<file path="config.mk">
export PLATFORM = ihp-sg13g2
export DESIGN_NAME = fixed_point_add_sched
export DESIGN_NICKNAME = d
export VERILOG_FILES = /design/src/rtl/fxp_pkg.sv /design/src/rtl/fixed_point_add.sv /design/src/rtl/fixed_point_add_sched.sv
export SDC_FILE = /design/constraint.sdc
export NUM_CORES = 1
export LEC_CHECK = 0
export BUFFER_PORTS_ARGS = -buffer_cell sg13g2_buf_2
export CORE_AREA = 20 20 174 177
export CTS_CLUSTER_DIAMETER = 100
export DETAILED_ROUTE_END_ITERATION = 8
export DIE_AREA = 0 0 194 197
export GPL_TIMING_DRIVEN = 0
export PLACE_DENSITY = 0.76
export REMOVE_ABC_BUFFERS = 1
export SYNTH_ARGS = -nofsm -noshare
export SYNTH_HDL_FRONTEND = slang
export SYNTH_SLANG_ARGS = --single-unit
</file>
<file path="constraint.sdc">
create_clock -name clk -period 3.9 [get_ports clk]
set_clock_uncertainty 0.2 [all_clocks]
set_input_delay 0.585 -clock clk [delete_from_list [all_inputs] [get_ports clk]]
set_output_delay 0.585 -clock clk [all_outputs]
set_load 0.01 [all_outputs]
</file>
<file path="src/rtl/fxp_pkg.sv">
// rtl/fxp_pkg.sv - shared sign-magnitude constants and tag type for the scheduled adder
package fxp_pkg;

  // Default operand width and the split into sign bit plus magnitude field
  localparam int FXP_BITSIZE = 16;
  localparam int FXP_MAG_W   = FXP_BITSIZE - 1;

  // Adder pipeline depth; the tag pipeline is sized from this
  localparam int FXP_LATENCY = 2;

  // Requester id field wide enough for up to 8 requesters
  localparam int FXP_ID_W = 3;

  typedef struct packed {
    logic                valid;
    logic [FXP_ID_W-1:0] id;
  } tag_t;

  // Saturated magnitude (all ones) for a magnitude field of mag_w bits
  function automatic logic [63:0] fxp_sat_mag(input int mag_w);
    return ~(64'hFFFF_FFFF_FFFF_FFFF << mag_w);
  endfunction

endpackage

</file>
<file path="src/rtl/fixed_point_add.sv">
// rtl/fixed_point_add.sv - two-stage registered sign-magnitude adder with saturation
module fixed_point_add
  import fxp_pkg::*;
#(
  parameter int BITSIZE = FXP_BITSIZE
) (
  input  logic               clk,
  input  logic               rst,
  input  logic [BITSIZE-1:0] a,
  input  logic [BITSIZE-1:0] b,
  output logic [BITSIZE-1:0] result
);

  localparam int M = BITSIZE - 1;
  localparam logic [M-1:0] SAT = M'(fxp_sat_mag(M));

  logic [M-1:0] mag_a;
  logic [M-1:0] mag_b;
  logic         sign_a;
  logic         sign_b;

  assign mag_a  = a[M-1:0];
  assign mag_b  = b[M-1:0];
  assign sign_a = a[M];
  assign sign_b = b[M];

  logic         s1_same;
  logic         s1_sign;
  logic [M:0]   s1_sum;
  logic [M-1:0] s1_diff;

  // Stage 1: both candidate magnitudes and the result sign; ties on unlike signs take B's sign
  always_ff @(posedge clk or posedge rst) begin
    if (rst) begin
      s1_same <= 1'b0;
      s1_sign <= 1'b0;
      s1_sum  <= '0;
      s1_diff <= '0;
    end else begin
      s1_same <= (sign_a == sign_b);
      s1_sign <= (sign_a == sign_b) ? sign_a : ((mag_a > mag_b) ? sign_a : sign_b);
      s1_sum  <= {1'b0, mag_a} + {1'b0, mag_b};
      s1_diff <= (mag_a >= mag_b) ? (mag_a - mag_b) : (mag_b - mag_a);
    end
  end

  // Stage 2: pick sum or difference, clamping a carry out of the magnitude field
  always_ff @(posedge clk or posedge rst) begin
    if (rst) begin
      result <= '0;
    end else begin
      result <= {s1_sign, s1_same ? (s1_sum[M] ? SAT : s1_sum[M-1:0]) : s1_diff};
    end
  end

endmodule

</file>
<file path="src/rtl/fixed_point_add_sched.sv">
// rtl/fixed_point_add_sched.sv - round-robin scheduler sharing one pipelined adder among requesters
module fixed_point_add_sched
  import fxp_pkg::*;
#(
  parameter int BITSIZE = FXP_BITSIZE,
  parameter int NREQ    = 4
) (
  input  logic                    clk,
  input  logic                    rst_n,
  input  logic [NREQ-1:0]         req_valid,
  output logic [NREQ-1:0]         req_ready,
  input  logic [NREQ*BITSIZE-1:0] req_a,
  input  logic [NREQ*BITSIZE-1:0] req_b,
  output logic [NREQ-1:0]         res_valid,
  output logic [BITSIZE-1:0]      res_data,
  output logic                    busy,
  output logic [15:0]             op_count
);

  localparam int PW = (NREQ > 1) ? $clog2(NREQ) : 1;

  logic [NREQ-1:0]    pending;
  logic [NREQ-1:0]    eligible;
  logic [NREQ-1:0]    grant;
  logic [NREQ-1:0]    accept;
  logic [PW-1:0]      rr_ptr;
  logic [PW-1:0]      winner;
  logic               found;
  logic               any_accept;
  int                 idx_i;
  tag_t               tag_pipe [FXP_LATENCY];
  logic [PW-1:0]      out_id;
  logic [BITSIZE-1:0] op_a;
  logic [BITSIZE-1:0] op_b;

  // A requester whose result is on the bus this cycle is free again, so it may be re-granted now
  assign eligible = req_valid & ~(pending & ~res_valid);

  // Round-robin search starting at rr_ptr, wrapping past NREQ-1
  always_comb begin
    found  = 1'b0;
    winner = '0;
    idx_i  = 0;
    for (int k = 0; k < NREQ; k++) begin
      idx_i = int'(rr_ptr) + k;
      if (idx_i >= NREQ) idx_i = idx_i - NREQ;
      if (!found && eligible[idx_i[PW-1:0]]) begin
        found  = 1'b1;
        winner = idx_i[PW-1:0];
      end
    end
  end

  // One-hot grant for the winner of this cycle
  always_comb begin
    grant = '0;
    if (found) grant[winner] = 1'b1;
  end

  assign req_ready  = grant & {NREQ{rst_n}};
  assign accept     = req_valid & req_ready;
  assign any_accept = |accept;

  assign op_a = req_a[winner*BITSIZE +: BITSIZE];
  assign op_b = req_b[winner*BITSIZE +: BITSIZE];

  fixed_point_add #(
    .BITSIZE(BITSIZE)
  ) u_add (
    .clk   (clk),
    .rst   (~rst_n),
    .a     (op_a),
    .b     (op_b),
    .result(res_data)
  );

  // Advance the round-robin pointer past the requester just accepted
  always_ff @(posedge clk or negedge rst_n) begin
    if (!rst_n) begin
      rr_ptr <= '0;
    end else if (any_accept) begin
      rr_ptr <= (winner == PW'(NREQ - 1)) ? '0 : winner + 1'b1;
    end
  end

  // Outstanding-operation flags: a same-edge re-accept wins over the retire
  always_ff @(posedge clk or negedge rst_n) begin
    if (!rst_n) begin
      pending <= '0;
    end else begin
      pending <= (pending & ~res_valid) | accept;
    end
  end

  // Owner tags travel alongside the adder stages so the result is attributed correctly
  always_ff @(posedge clk or negedge rst_n) begin
    if (!rst_n) begin
      for (int i = 0; i < FXP_LATENCY; i++) tag_pipe[i] <= '0;
    end else begin
      tag_pipe[0] <= '{valid: any_accept, id: FXP_ID_W'(winner)};
      for (int i = 1; i < FXP_LATENCY; i++) tag_pipe[i] <= tag_pipe[i-1];
    end
  end

  assign out_id = tag_pipe[FXP_LATENCY-1].id[PW-1:0];

  // Decode the last tag stage into the one-hot result owner
  always_comb begin
    res_valid = '0;
    if (tag_pipe[FXP_LATENCY-1].valid) res_valid[out_id] = 1'b1;
  end

  // Completed-operation counter, wrapping naturally at 16 bits
  always_ff @(posedge clk or negedge rst_n) begin
    if (!rst_n) begin
      op_count <= '0;
    end else if (|res_valid) begin
      op_count <= op_count + 16'd1;
    end
  end

  assign busy = |pending;

endmodule

</file>
After elaboration in Yosys (flattened, before gate mapping)

Cells that the tools add are included.

Add/sub/neg operators: 12
Order comparisons: 14
Equality and inequality tests: 2
Shift-type cells: 2
Muxes and demuxes: 32
Bitwise operators: 7
Reduce and logical (&&, ||, !) cells: 11

Operator list:

| kind                  | count |
|---|---|
| $shiftx 64x7->16      | 2 |
| $mux 15               | 3 |
| $sub 15x15->15        | 2 |
| $lt 2x3->1 const B    | 6 |
| $mux 2                | 9 |
| $add 15x15->16        | 1 |
| $add 16x1->16 const B | 1 |
| $and 4x4->4           | 4 |
| $ge 15x15->1          | 1 |
| $gt 15x15->1          | 1 |
| $mux 1                | 12 |
| $reduce_or 4->1       | 3 |
| $ge 3x3->1 const B    | 3 |
| $bmux 1 s2            | 4 |
| $mux 4                | 2 |
| $not 4->4             | 2 |
| $sub 2x1->2 const B   | 4 |
| $add 2x2->3 const B   | 2 |
| $logic_and 1x1->1     | 5 |
| $demux 1 s2           | 2 |
| $ge 2x1->1 const B    | 2 |
| $or 4x4->4            | 1 |
| $add 2x1->3 const B   | 1 |
| $ge 2x3->1 const B    | 1 |
| 4 further kinds       | 6 |

Flip-flop bits (word level): 77
Output and inout port bits: 41
Logic and storage cells: 92

Depth between registers and ports, before layout

Gate-level depths: netlist of run 1.

Depth in word-level cells: 29
Depth in mapped cells: 24

Modules after synthesis

Synthesis of run 1 repeated with hierarchy kept, for this count alone.

Cells, all modules: 650
Area total of the unflattened synthesis: 10153.0 um2

Modules (own cells, without submodules):

| module                | instances | cells an instance | area each (um2) | seq. area each (um2) |
|---|---|---|---|---|
| fixed_point_add       | 1         | 498               | 6633.2          | 2351.5 |
| fixed_point_add_sched | 1         | 152               | 3519.9          | 1371.7 |

Worst setup path before layout of run 1

Ideal clock, no wire load.

Kind: in2reg
From: input req_valid[0]
To: register u_add.s1_diff[12]
Arrival: 3.015 ns
Required time: 3.575 ns
Path slack: 0.560 ns
Cell stages on the path: 22
Buffers on the path: 4
Cells stage by stage: nor2b_1 -> a21o_1 -> mux2_1 -> a21oi_1 -> nand2_2 -> buf_8 -> inv_8 -> buf_16 -> mux4_1 -> nand2b_1 -> o21ai_1 -> nand3_1 -> a21oi_2 -> o21ai_1 -> a221oi_1 -> nor3_2 -> a221oi_1 -> buf_4 -> buf_4 -> mux2_1 -> o21ai_1 -> xor2_1

Cells in the longest elaborated chain, start to end: 16

Ends and longest elaborated chain:

| item                                                  | line                                                     | text |
|---|---|---|
| start, declared                                       | fixed_point_add_sched.sv:10                              | `input logic [NREQ-1:0] req_valid,` |
| $and 4x4->4 *                                         | fixed_point_add_sched.sv:37                              | `assign eligible = req_valid & ~(pending & ~res_valid);` |
| $bmux 1 s2                                            | fixed_point_add_sched.sv:47                              | `if (!found && eligible[idx_i[PW-1:0]]) begin` |
| $mux 1 (not written as such)                          | fixed_point_add_sched.sv:47                              |  |
| $mux 1                                                | fixed_point_add_sched.sv:47                              |  |
| $logic_not 1->1                                       | fixed_point_add_sched.sv:47                              |  |
| $logic_and 1x1->1                                     | fixed_point_add_sched.sv:47                              |  |
| $mux 1                                                | fixed_point_add_sched.sv:47                              |  |
| $logic_not 1->1                                       | fixed_point_add_sched.sv:47                              |  |
| $logic_and 1x1->1                                     | fixed_point_add_sched.sv:47                              |  |
| $mux 1                                                | fixed_point_add_sched.sv:47                              |  |
| $logic_not 1->1                                       | fixed_point_add_sched.sv:47                              |  |
| $logic_and 1x1->1                                     | fixed_point_add_sched.sv:47                              |  |
| $mux 2 *                                              | fixed_point_add_sched.sv:47                              |  |
| $shiftx 64x7->16, on equally long branches            | fixed_point_add_sched.sv:65, fixed_point_add_sched.sv:64 |  |
| $sub 15x15->15 / $ge 15x15->1 (equally long branches) | fixed_point_add.sv:43                                    | `s1_diff <= (mag_a >= mag_b) ? (mag_a - mag_b) : (mag_b - mag_a);` |
| $mux 15 *                                             | fixed_point_add.sv:43                                    |  |
| end signal, assigned                                  | fixed_point_add.sv:43                                    |  |
| end, declared                                         | fixed_point_add.sv:30                                    | `logic [M-1:0] s1_diff;` |

Mark *: on every way between the ends. The rest lies on a longest branch, timed or not. The select of a mux whose other input is x is not followed.
A chain may end at the register's enable or synchronous reset.

Worst setup path in the final report of run 1

From: input req_valid[0]
To: register u_add.s1_diff[13]

Same word-level chain as after synthesis.

==> key figures, run 1 <==
Timing
  • Fin. Hold Viols: 1
  • Min Tclk post-route: 3.70 ns
  • Pins Over Slew Limit: 0
  • Final Cycle Share: 0.950
  • Setup TNS: 0 ns
  • Max transition margin: 0.866
  • Max-fanout violation count: 1
  • WHS: -0.00158 ns
  • Final setup vio count: 0
  • Worst Slack Setup Final: 0.195 ns
  • Slew @ Worst Pin: 0.335 ns
  • F_max: 270 MHz

Worst setup path
  • Max incr delay on CP: 0.23 ns
  • Startpoint type of the worst setup path: primary input
  • Arrival time at the worst endpoint: 3.67 ns
  • Worst Path Max Fanout: 8
  • Critical path type: primary input to register
  • Critical-path top delay cell: a221oi_1
  • Worst Path Buf+Inv: 7
  • Crit path top cell by count: buf_2
  • Crit-path cells: buf_2 -> nor2b_1 -> a21o_1 -> a221oi_1 -> o21ai_1 -> buf_2 -> buf_4 -> buf_4 -> mux4_1 -> buf_1 -> nand2b_1 -> and2_1 -> and2_1 -> a221oi_1 -> nor3_2 -> a221oi_1 -> buf_2 -> buf_2 -> and2_1 -> o21ai_1 -> o21ai_1 -> xor2_1
  • Setup crit end kind: register
  • Worst setup startpoint: req_valid[0]
  • Crit path required time: 3.86 ns
  • CP delay by family, top: compound AO/OA/AOI/OAI gates
  • Reg2reg start: out_id[0]$_DFF_PN0_

Die
  • Total core area: 23200 um2
  • Initial Utilization: 0.450
  • Total Die Area: 38200 um2
  • Tap cells: 0
  • Row count: 40
  • IO Pins: 175
  • Die Width: 194 um
  • Die H: 197 um

Clock tree
  • CTS tree: done
  • Worst skew pair latency: 0.30 ns
  • CTS root buffer: buf_8
  • Reg clk slew, reported paths: 0.03 ns
  • CTS Buf Count: 17
  • Sink Count: 76
  • Buffers from clock root to sink, at most: 2
  • H-tree levels: 4

Synth
  • Mapped Area: 10500 um2
  • Syn avg cell area: 15.6 um2
  • Post-synth cell types: 39
  • Synth Flop Type: dfrbpq_1
  • Yosys Warn Count: 1
  • Seq cells post-synth: 76
  • Syn Inst Count: 671
  • Sequential cell area fraction in the yosys report: 0.356

GRT
  • GRT Util Overall: 0.0788
  • Largest net degree at the start of global routing: 17
  • Vias in the first global route: 5331
  • Initial antenna violation count: 0
  • Total grt overflow: 0
  • Wire length of the first global-routing pass: 34500 um

Placed design
  • Placer Congestion: 0.581
  • Port-buffer cells: 174
  • Hpwl dp: 18700 um
  • Worst slack at placement: -0.937 ns

Routing
  • Routed wl Metal3: 9520 um
  • Routed Metal2 length: 12700 um
  • WL final: 22700 um
  • DRC Markers: 0
  • DR WL/cell: 24.9 um
  • Metal4 Routed Length: 460 um
  • Via density per instance: 5.78
  • Antenna-violating nets left: 0
  • First-pass DRT Iterations: 4
  • Starting DRT DRC Count: 263
  • Via count: 5278

Worst hold path
  • HP Start: u_add.s1_sign$_DFF_PN0_
  • Worst min path class: register to register

Run status
  • Failing checks: hold timing, fanout limit
  • Run status: complete, but fails checks

Cells and area
  • Nets: 1045
  • Share of layout cells above drive strength 1: 0.248
  • Antenna cells: 0
  • Final core occ: 0.564
  • P&R area growth vs syn: 25.3%

Flow run
  • Max Cap Viol: 0
final timing paths:
| check | cells after the start | endpoint | slack [ns] |
|---|---|---|---|
| min reg2reg | 0 | u_add.result[15]$_DFF_PN0_ | -0.002 |
| max reg2reg | 22 | u_add.s1_diff[13]$_DFF_PN0_ | 0.26 |
| max | 22 | u_add.s1_diff[13]$_DFF_PN0_ | 0.20 |
| max in group asynchronous | 5 | u_add.s1_sum[10]$_DFF_PN0_ | 2.21 |
| min | 0 | u_add.result[15]$_DFF_PN0_ | -0.002 |
| min in group asynchronous | 2 | out_id[0]$_DFF_PN0_ | 0.49 |
logic make-up (layout without fill, tap and decap cells):
family	count (synthesis)	after routing	share of synthesized area
buffers and inverters	112	354	0.0849
AO/OA/AOI/OAI	155	155	0.146
XOR/XNOR	53	53	0.0736
AND/OR/NAND/NOR	229	229	0.189
multiplexers	46	46	0.151
flip-flops	76	76	0.356
metrics by stage:
stage / instances / cell area [um2]
after floorplan: 627 / 9950
after global placement: 801 / 11500
after detailed placement: 848 / 11900
after CTS: 882 / 12800
after global routing: 913 / 13100
final: 913 / 13100
cell usage after synthesis (2+ instances only):
library cell   n  area, um2
nor2b_1       16        145
nor2_1        55        399
buf_4          8        116
or4_1          2       29.0
xor2_1        16        232
and2_1        21        191
inv_1         66        359
a22oi_1        4       43.4
buf_2          9       81.6
nand4_1       10        109
and3_1         4       50.8
a21oi_1       48        435
or2_1         11       99.8
nand2_1       57        414
buf_16         2       90.7
nand2b_1      12        109
nor3_1         8       72.6
nand2_2        2       21.8
buf_8          2       47.2
a21o_1        17        216
mux2_1         8        145
xnor2_1       37        537
and4_1         2       29.0
a21oi_2        2       29.0
nand3_1       21        191
a221oi_1       6       87.1
buf_1         23        167
o21ai_1       77        699
nand3b_1       3       38.1
dfrbpq_1      76       3720
nor3_2         2       32.7
mux4_1        37       1410
sequential cells by signal, summed over array words and instances (netlist names):
name,count
op_count,16
u_add.result,16
u_add.s1_diff,15
u_add.s1_sum,15
pending,4
tag_pipe,4
out_id,2
rr_ptr,2
u_add.s1_same,1
u_add.s1_sign,1
metal layers:
metal / part of all wire / global-route usage
Metal2: 0.56 / 0.200
Metal3: 0.42 / 0.123
Metal4: 0.020 / 0
Metal5: 0.0010 / 0
cells in the final DEF, fill, tap and decap left out, types with 8 or more instances in the layout:
cell type and count:
buf_2 185, o21ai_1 77, dfrbpq_1 75, inv_1 70, buf_1 70, nand2_1 57, nor2_1 54, a21oi_1 48
mux4_1 37, xnor2_1 37, and2_1 21, nand3_1 21, a21o_1 17, xor2_1 16, buf_16 16, nor2b_1 13
nand2b_1 12, or2_1 11, nand4_1 10, mux2_1 8, nor3_1 8
cell type report:
type / count / area, um2
clock buffer: 17 / 749
clock inverter: 4 / 21.8
fill: 1274 / 10100
inverter: 68 / 385
multi-input combinational: 483 / 5860
sequential: 76 / 3720
timing repair buffer: 265 / 2360
repair_timing:
action,in CTS,in global routing
setup endpoints to repair,21,11
pin swaps,5,12
hold buffers,3,0
cloned,0,0
hold endpoints to repair,3,0
resized for setup,12,18
setup buffers,10,32
Power of run 1 is left out: the tool's default activity adds up to more than one toggle a clock period on the data nets, which glitch-free logic cannot reach.
==> run 2, diff against run 1 <==
==> constraint.sdc (replaced) <==
create_clock -name clk -period 3.9 [get_ports clk]
set_clock_uncertainty 0.2 [all_clocks]
set_input_delay 0.78 -clock clk [delete_from_list [all_inputs] [get_ports clk]]
set_output_delay 0.78 -clock clk [all_outputs]
set_load 0.01 [all_outputs]
==> key figures, run 2 (synthesized netlist as in run 1, its figures left out) <==
Die
  • Total Die Area: 38200 um2 (unchanged)
  • Row count: 40 (unchanged)
  • Initial Utilization: 0.450 (unchanged)
  • Die H: 197 um (unchanged)
  • IO Pins: 175 (unchanged)
  • Die Width: 194 um (unchanged)
  • Total core area: 23200 um2 (unchanged)
  • Tap cells: 0 (unchanged)

Routing
  • DRC Markers: 0 (unchanged)
  • WL final: 23000 um (was 22700 um)
  • Antenna-violating nets left: 0 (unchanged)
  • DR WL/cell: 25.1 um (was 24.9 um)
  • Via density per instance: 5.89 (was 5.78)
  • Via count: 5388 (was 5278)
  • Starting DRT DRC Count: 321 (was 263)
  • First-pass DRT Iterations: 5 (was 4)

Cells and area
  • Share of layout cells above drive strength 1: 0.258 (was 0.248)
  • Commonest non-fill, non-tap cell in the layout: buf_2 (unchanged)
  • Commonest cells after routing, fill and taps aside: buf_2, o21ai_1, dfrbpq_1 (unchanged)
  • Final core occ: 0.569 (was 0.564)
  • Nets: 1046 (was 1045)
  • P&R area growth vs syn: 26.4% (was 25.3%)
  • Finished Layout Cells: 914 (was 913)
  • Antenna cells: 0 (unchanged)
  • Largest regs: op_count: 16 flops, u_add.result: 16 flops (unchanged)

GRT
  • Global routing's busiest layer: Metal2 (unchanged)
  • Metal3 Track Usage GR: 0.124 (was 0.123)
  • GRT Util Overall: 0.0796 (was 0.0788)
  • Wire length of the first global-routing pass: 34800 um (was 34500 um)
  • Largest net degree at the start of global routing: 17 (unchanged)
  • Initial antenna violation count: 0 (unchanged)
  • Vias in the first global route: 5352 (was 5331)
  • Grt Metal4 use: 0 (unchanged)
  • Metal2 Track Usage GR: 0.202 (was 0.200)
  • Total grt overflow: 0 (unchanged)

Timing
  • Fin. Hold Viols: 1 (unchanged)
  • WHS: -0.00159 ns (was -0.00158 ns)
  • Min Tclk post-route: 3.79 ns (was 3.70 ns)
  • Max transition margin: 0.865 (was 0.866)
  • RSZ-0062 raised after global routing: true
  • Slew @ Worst Pin: 0.338 ns (was 0.335 ns)
  • F_max: 264 MHz (was 270 MHz)
  • Final setup vio count: 0 (unchanged)
  • Final Cycle Share: 0.972 (was 0.950)
  • Pins Over Slew Limit: 0 (unchanged)
  • Max-fanout violation count: 1 (unchanged)

Clock tree
  • Reg clk slew, reported paths: 0.03 ns (about the same)
  • Buffers from clock root to sink, at most: 2 (unchanged)
  • Sink Count: 76 (unchanged)
  • H-tree levels: 4 (unchanged)
  • CTS Buf Count: 17 (unchanged)
  • Worst skew pair latency: 0.29 ns (was 0.30 ns)
  • CTS tree: done (unchanged)
  • CTS root buffer: buf_8 (unchanged)

Flow run
  • Max Cap Viol: 0 (unchanged)

Worst setup path
  • R2r setup slk: 0.27 ns (was 0.26 ns)
  • Crit path required time: 3.86 ns (about the same)
  • Reg2reg start: tag_pipe[3]$_DFF_PN0_ (was out_id[0]$_DFF_PN0_)
  • Worst setup startpoint: req_valid[0] (unchanged)
  • Arrival time at the worst endpoint: 3.75 ns (was 3.67 ns)
  • Crit Reg-Reg Endpoint: u_add.s1_diff[13]$_DFF_PN0_ (unchanged)
  • Setup crit end kind: register (unchanged)
  • Startpoint type of the worst setup path: primary input (unchanged)
  • Worst Path Max Fanout: 8 (unchanged)
  • FF-to-FF path depth: 22 (unchanged)
  • Critical path type: primary input to register (unchanged)
  • Crit path capture: u_add.s1_diff[13]$_DFF_PN0_ (unchanged)

Placed design
  • Port-buffer cells: 174 (unchanged)
  • Placer Congestion: 0.581 (unchanged)
  • Hpwl dp: 18700 um (unchanged)
  • Placed Cells: 848 (unchanged)

Worst hold path
  • HP Start: u_add.s1_sign$_DFF_PN0_ (unchanged)
  • Worst min path class: register to register (unchanged)

Run status
  • Failing checks: hold timing, fanout limit (unchanged)
  • Run status: complete, but fails checks (unchanged)
==> run 2: changes by cell type in the layout (fill, tap and decap cells not counted), sizes merged <==
cell	previous run	this run
buf	279	280
==> run 2: worst max-delay path, stage by stage <==
cell and delay (ns):
buf_2 0.06, nor2b_1 0.11, a21o_1 0.15, a221oi_1 0.09
o21ai_1 0.16, buf_4 0.15, buf_4 0.13, buf_4 0.14
mux4_1 0.16, buf_2 0.12, nand2b_1 0.12, and2_2 0.14
and2_1 0.10, a221oi_1 0.18, nor3_2 0.10, a221oi_1 0.26
buf_2 0.16, buf_4 0.12, mux2_1 0.11, o21ai_1 0.10
o21ai_1 0.17, xor2_1 0.14
==> run 2: per-stage QoR <==
stage | worst slack [ns] | setup TNS [ns] | instance area [um2]
finish | 0.110 | 0 | 13200
global placement | -3.33 | -72.64 | 11500
detailed placement | -1.13 | -16.75 | 11900
CTS | 0.0129 | 0 | 12900
global route | -0.0764 | -0.200 | 13200
floorplan | -1.88 | -32.22 | 9950
==> run 2: area by class of cell <==
class	count	area, um2
clock inverters	4	21.8
repair buffers	266	2460
flip-flops and latches	76	3720
multi-input cells	483	5870
clock buffers	17	749
inverters	68	386
fillers	1266	10000
==> run 2: what timing repair did <==
action,CTS,global route
setup buffers,14,29
cloned,0,0
pin swaps,8,18
setup endpoints to repair,23,11
hold buffers,3,0
gates resized for setup,25,23
endpoints found under the hold margin,3,0
==> run 2: worst min-delay path by stage <==
| stage | slack [ns] | cells after the start | endpoint |
|---|---|---|---|
| after floorplan | -0.02 | 0 | out_id[0]$_DFF_PN0_ |
| after global placement | -0.02 | 0 | out_id[1]$_DFF_PN0_ |
| after detailed placement | -0.02 | 0 | tag_pipe[3]$_DFF_PN0_ |
| after CTS | 0.01 | 0 | u_add.result[15]$_DFF_PN0_ |
| after global routing | 0.009 | 0 | u_add.result[15]$_DFF_PN0_ |
| final | -0.002 | 0 | u_add.result[15]$_DFF_PN0_ |
==> run 2: routing by layer <==
layer / vias to the layer above / wire length, um
Metal1: 2881 / -
Metal2: 2370 / 12800
Metal3: 137 / 9640
Metal4: 0 / 575
Metal5: - / 0
Power of run 2 is left out for the same reason.
==> run 3, diff against run 2 <==
--- a/config.mk
+++ b/config.mk
@@ -12,7 +12,6 @@
 export DIE_AREA = 0 0 194 197
 export GPL_TIMING_DRIVEN = 0
 export PLACE_DENSITY = 0.76
-export REMOVE_ABC_BUFFERS = 1
 export SYNTH_ARGS = -nofsm -noshare
 export SYNTH_HDL_FRONTEND = slang
 export SYNTH_SLANG_ARGS = --single-unit
==> key figures, run 3 (synthesized netlist as in run 1, its figures left out) <==
Timing
  • Final setup vio count: 0 (unchanged)
  • Slew @ Worst Pin: 0.281 ns (was 0.338 ns)
  • Fin. Hold Viols: 1 (unchanged)
  • Max transition margin: 0.888 (was 0.865)
  • Setup TNS: 0 ns (unchanged)
  • WHS: -0.00146 ns (was -0.00159 ns)
  • F_max: 266 MHz (was 264 MHz)
  • Final Cycle Share: 0.964 (was 0.972)
  • Pins Over Slew Limit: 0 (unchanged)
  • Min Tclk post-route: 3.76 ns (was 3.79 ns)
  • Max-fanout violation count: 1 (unchanged)

Worst hold path
  • HP Start: tag_pipe[4]$_DFF_PN0_ (was u_add.s1_sign$_DFF_PN0_)
  • Hold Path Sink: out_id[0]$_DFF_PN0_ (was u_add.result[15]$_DFF_PN0_)
  • Hold depth: 0 (unchanged)
  • Worst min path class: register to register (unchanged)

GRT
  • GRT Util Overall: 0.0870 (was 0.0796)
  • Vias in the first global route: 5684 (was 5352)
  • Initial antenna violation count: 0 (unchanged)
  • Wire length of the first global-routing pass: 37900 um (was 34800 um)
  • Largest net degree at the start of global routing: 17 (unchanged)
  • Total grt overflow: 0 (unchanged)

Routing
  • First-pass DRT Iterations: 5 (unchanged)
  • Antenna-violating nets left: 0 (unchanged)
  • Starting DRT DRC Count: 310 (was 321)
  • WL final: 25500 um (was 23000 um)
  • DRC Markers: 0 (unchanged)
  • DR WL/cell: 26.6 um (was 25.1 um)
  • Via density per instance: 5.84 (was 5.89)
  • Via count: 5599 (was 5388)

Worst setup path
  • Reg2reg start: tag_pipe[3]$_DFF_PN0_ (unchanged)
  • CP delay by family, top: compound AO/OA/AOI/OAI gates (unchanged)
  • Critical-path top delay cell: mux4_1 (was a221oi_1)
  • Arrival time at the worst endpoint: 3.73 ns (was 3.75 ns)
  • Setup crit end kind: register (unchanged)
  • Worst Path Buf+Inv: 10 (was 7)
  • Crit Reg-Reg Endpoint: u_add.s1_sum[14]$_DFF_PN0_ (was u_add.s1_diff[13]$_DFF_PN0_)
  • FF-to-FF path depth: 27 (was 22)
  • Max incr delay on CP: 0.26 ns (about the same)
  • Worst Path Max Fanout: 8 (unchanged)
  • R2r setup slk: 0.34 ns (was 0.27 ns)
  • Critical path type: primary input to register (unchanged)
  • Startpoint type of the worst setup path: primary input (unchanged)
  • Crit path required time: 3.87 ns (was 3.86 ns)
  • Crit path top cell by count: a21o_1 (was buf_4)

Die
  • Row count: 40 (unchanged)
  • Tap cells: 0 (unchanged)
  • Die Width: 194 um (unchanged)
  • Total core area: 23200 um2 (unchanged)
  • Total Die Area: 38200 um2 (unchanged)
  • Initial Utilization: 0.450 (unchanged)
  • Die H: 197 um (unchanged)
  • IO Pins: 175 (unchanged)

Cells and area
  • Share of layout cells above drive strength 1: 0.288 (was 0.258)
  • Area of the multi-input gates: 5930 um2 (was 5870 um2)
  • Fill cells: 1242 (was 1266)
  • Largest regs: op_count: 16 flops, u_add.result: 16 flops (unchanged)
  • Commonest cells after routing, fill and taps aside: buf_2, buf_1, o21ai_1 (was buf_2, o21ai_1, dfrbpq_1)
  • Finished Layout Cells: 958 (was 914)
  • Commonest non-fill, non-tap cell in the layout: buf_2 (unchanged)
  • Antenna cells: 0 (unchanged)
  • Nets: 1090 (was 1046)
  • P&R area growth vs syn: 32.9% (was 26.4%)
  • Final core occ: 0.598 (was 0.569)
  • Reg area: 3720 um2 (unchanged)
  • Design Area, Final: 13900 um2 (was 13200 um2)

Placed design
  • Hpwl dp: 20500 um (was 18700 um)
  • Placer Congestion: 0.590 (was 0.581)
  • Placed Cells: 884 (was 848)
  • Port-buffer cells: 174 (unchanged)
  • Placement Cell Area: 12300 um2 (was 11900 um2)

Clock tree
  • Worst skew pair latency: 0.29 ns (about the same)
  • Reg clk slew, reported paths: 0.03 ns (about the same)
  • Sink Count: 76 (unchanged)
  • H-tree levels: 4 (unchanged)
  • Buffers from clock root to sink, at most: 2 (unchanged)
  • CTS Buf Count: 17 (unchanged)
  • CTS tree: done (unchanged)
  • CTS root buffer: buf_8 (unchanged)

Flow run
  • Max Cap Viol: 0 (unchanged)

Synth
  • Post-synth net total: 805

Run status
  • Run status: complete, but fails checks (unchanged)
  • Failing checks: hold timing, fanout limit (unchanged)
run 3: cell types whose count changed in the layout (fill, tap and decap cells not counted), moves of 3 or more:
cell	previous run	this run
buf_4	9	15
inv_1	69	66
nor2_2	2	6
nor2_1	54	50
nand2_1	57	54
buf_8	5	13
buf_2	184	189
buf_16	17	20
nand2_2	2	5
buf_1	65	87
inv_2	2	5
run 3: what timing repair did:
action | CTS | global route
hold buffers | 3 | 0
resized for setup | 48 | 38
endpoints found under the hold margin | 3 | 0
pin swaps | 23 | 36
setup buffers | 23 | 31
endpoints found under the setup margin | 26 | 18
run 3: how the worst max path moves through the flow:
| stage | from | cells past startpoint | slack [ns] | end |
|---|---|---|---|---|
| 3_3_place_gp | req_valid[0] | 22 | -0.15 | u_add.s1_diff[13]$_DFF_PN0_ |
| 6_report | req_valid[0] | 28 | 0.14 | u_add.s1_sum[15]$_DFF_PN0_ |
| 3_5_place_dp | req_valid[0] | 27 | -1.49 | u_add.s1_diff[12]$_DFF_PN0_ |
| 5_1_grt | req_valid[0] | 28 | -0.03 | u_add.s1_sum[15]$_DFF_PN0_ |
| 4_1_cts | req_valid[0] | 30 | -0.03 | u_add.s1_diff[12]$_DFF_PN0_ |
| 2_1_floorplan | req_valid[0] | 22 | 0.36 | u_add.s1_diff[12]$_DFF_PN0_ |
run 3: per-stage QoR:
step	hold WS, ns	setup WS (ns)
after floorplan	-0.0164	0.365
final	-0.00146	0.142
after CTS	0.00194	-0.0275
after detailed placement	-0.0158	-1.49
after global routing	0.00806	-0.0312
after global placement	-0.0161	-0.148
run 3: final cells by class:
cell class,instances,area share
repair buffers,270,0.186
clock buffers,17,0.0539
inverters,68,0.0282
clock inverters,4,0.00157
multi-input cells,483,0.427
flip-flops and latches,76,0.268
plain buffers,40,0.0355
run 3: routing by layer:
layer	vias up	wire [um]	track usage
Metal1	2976	-	-
Metal2	2488	13700	0.217
Metal3	135	10900	0.137
Metal4	0	850	0.00184
Metal5	-	0	0
Power of run 3 is left out for the same reason.
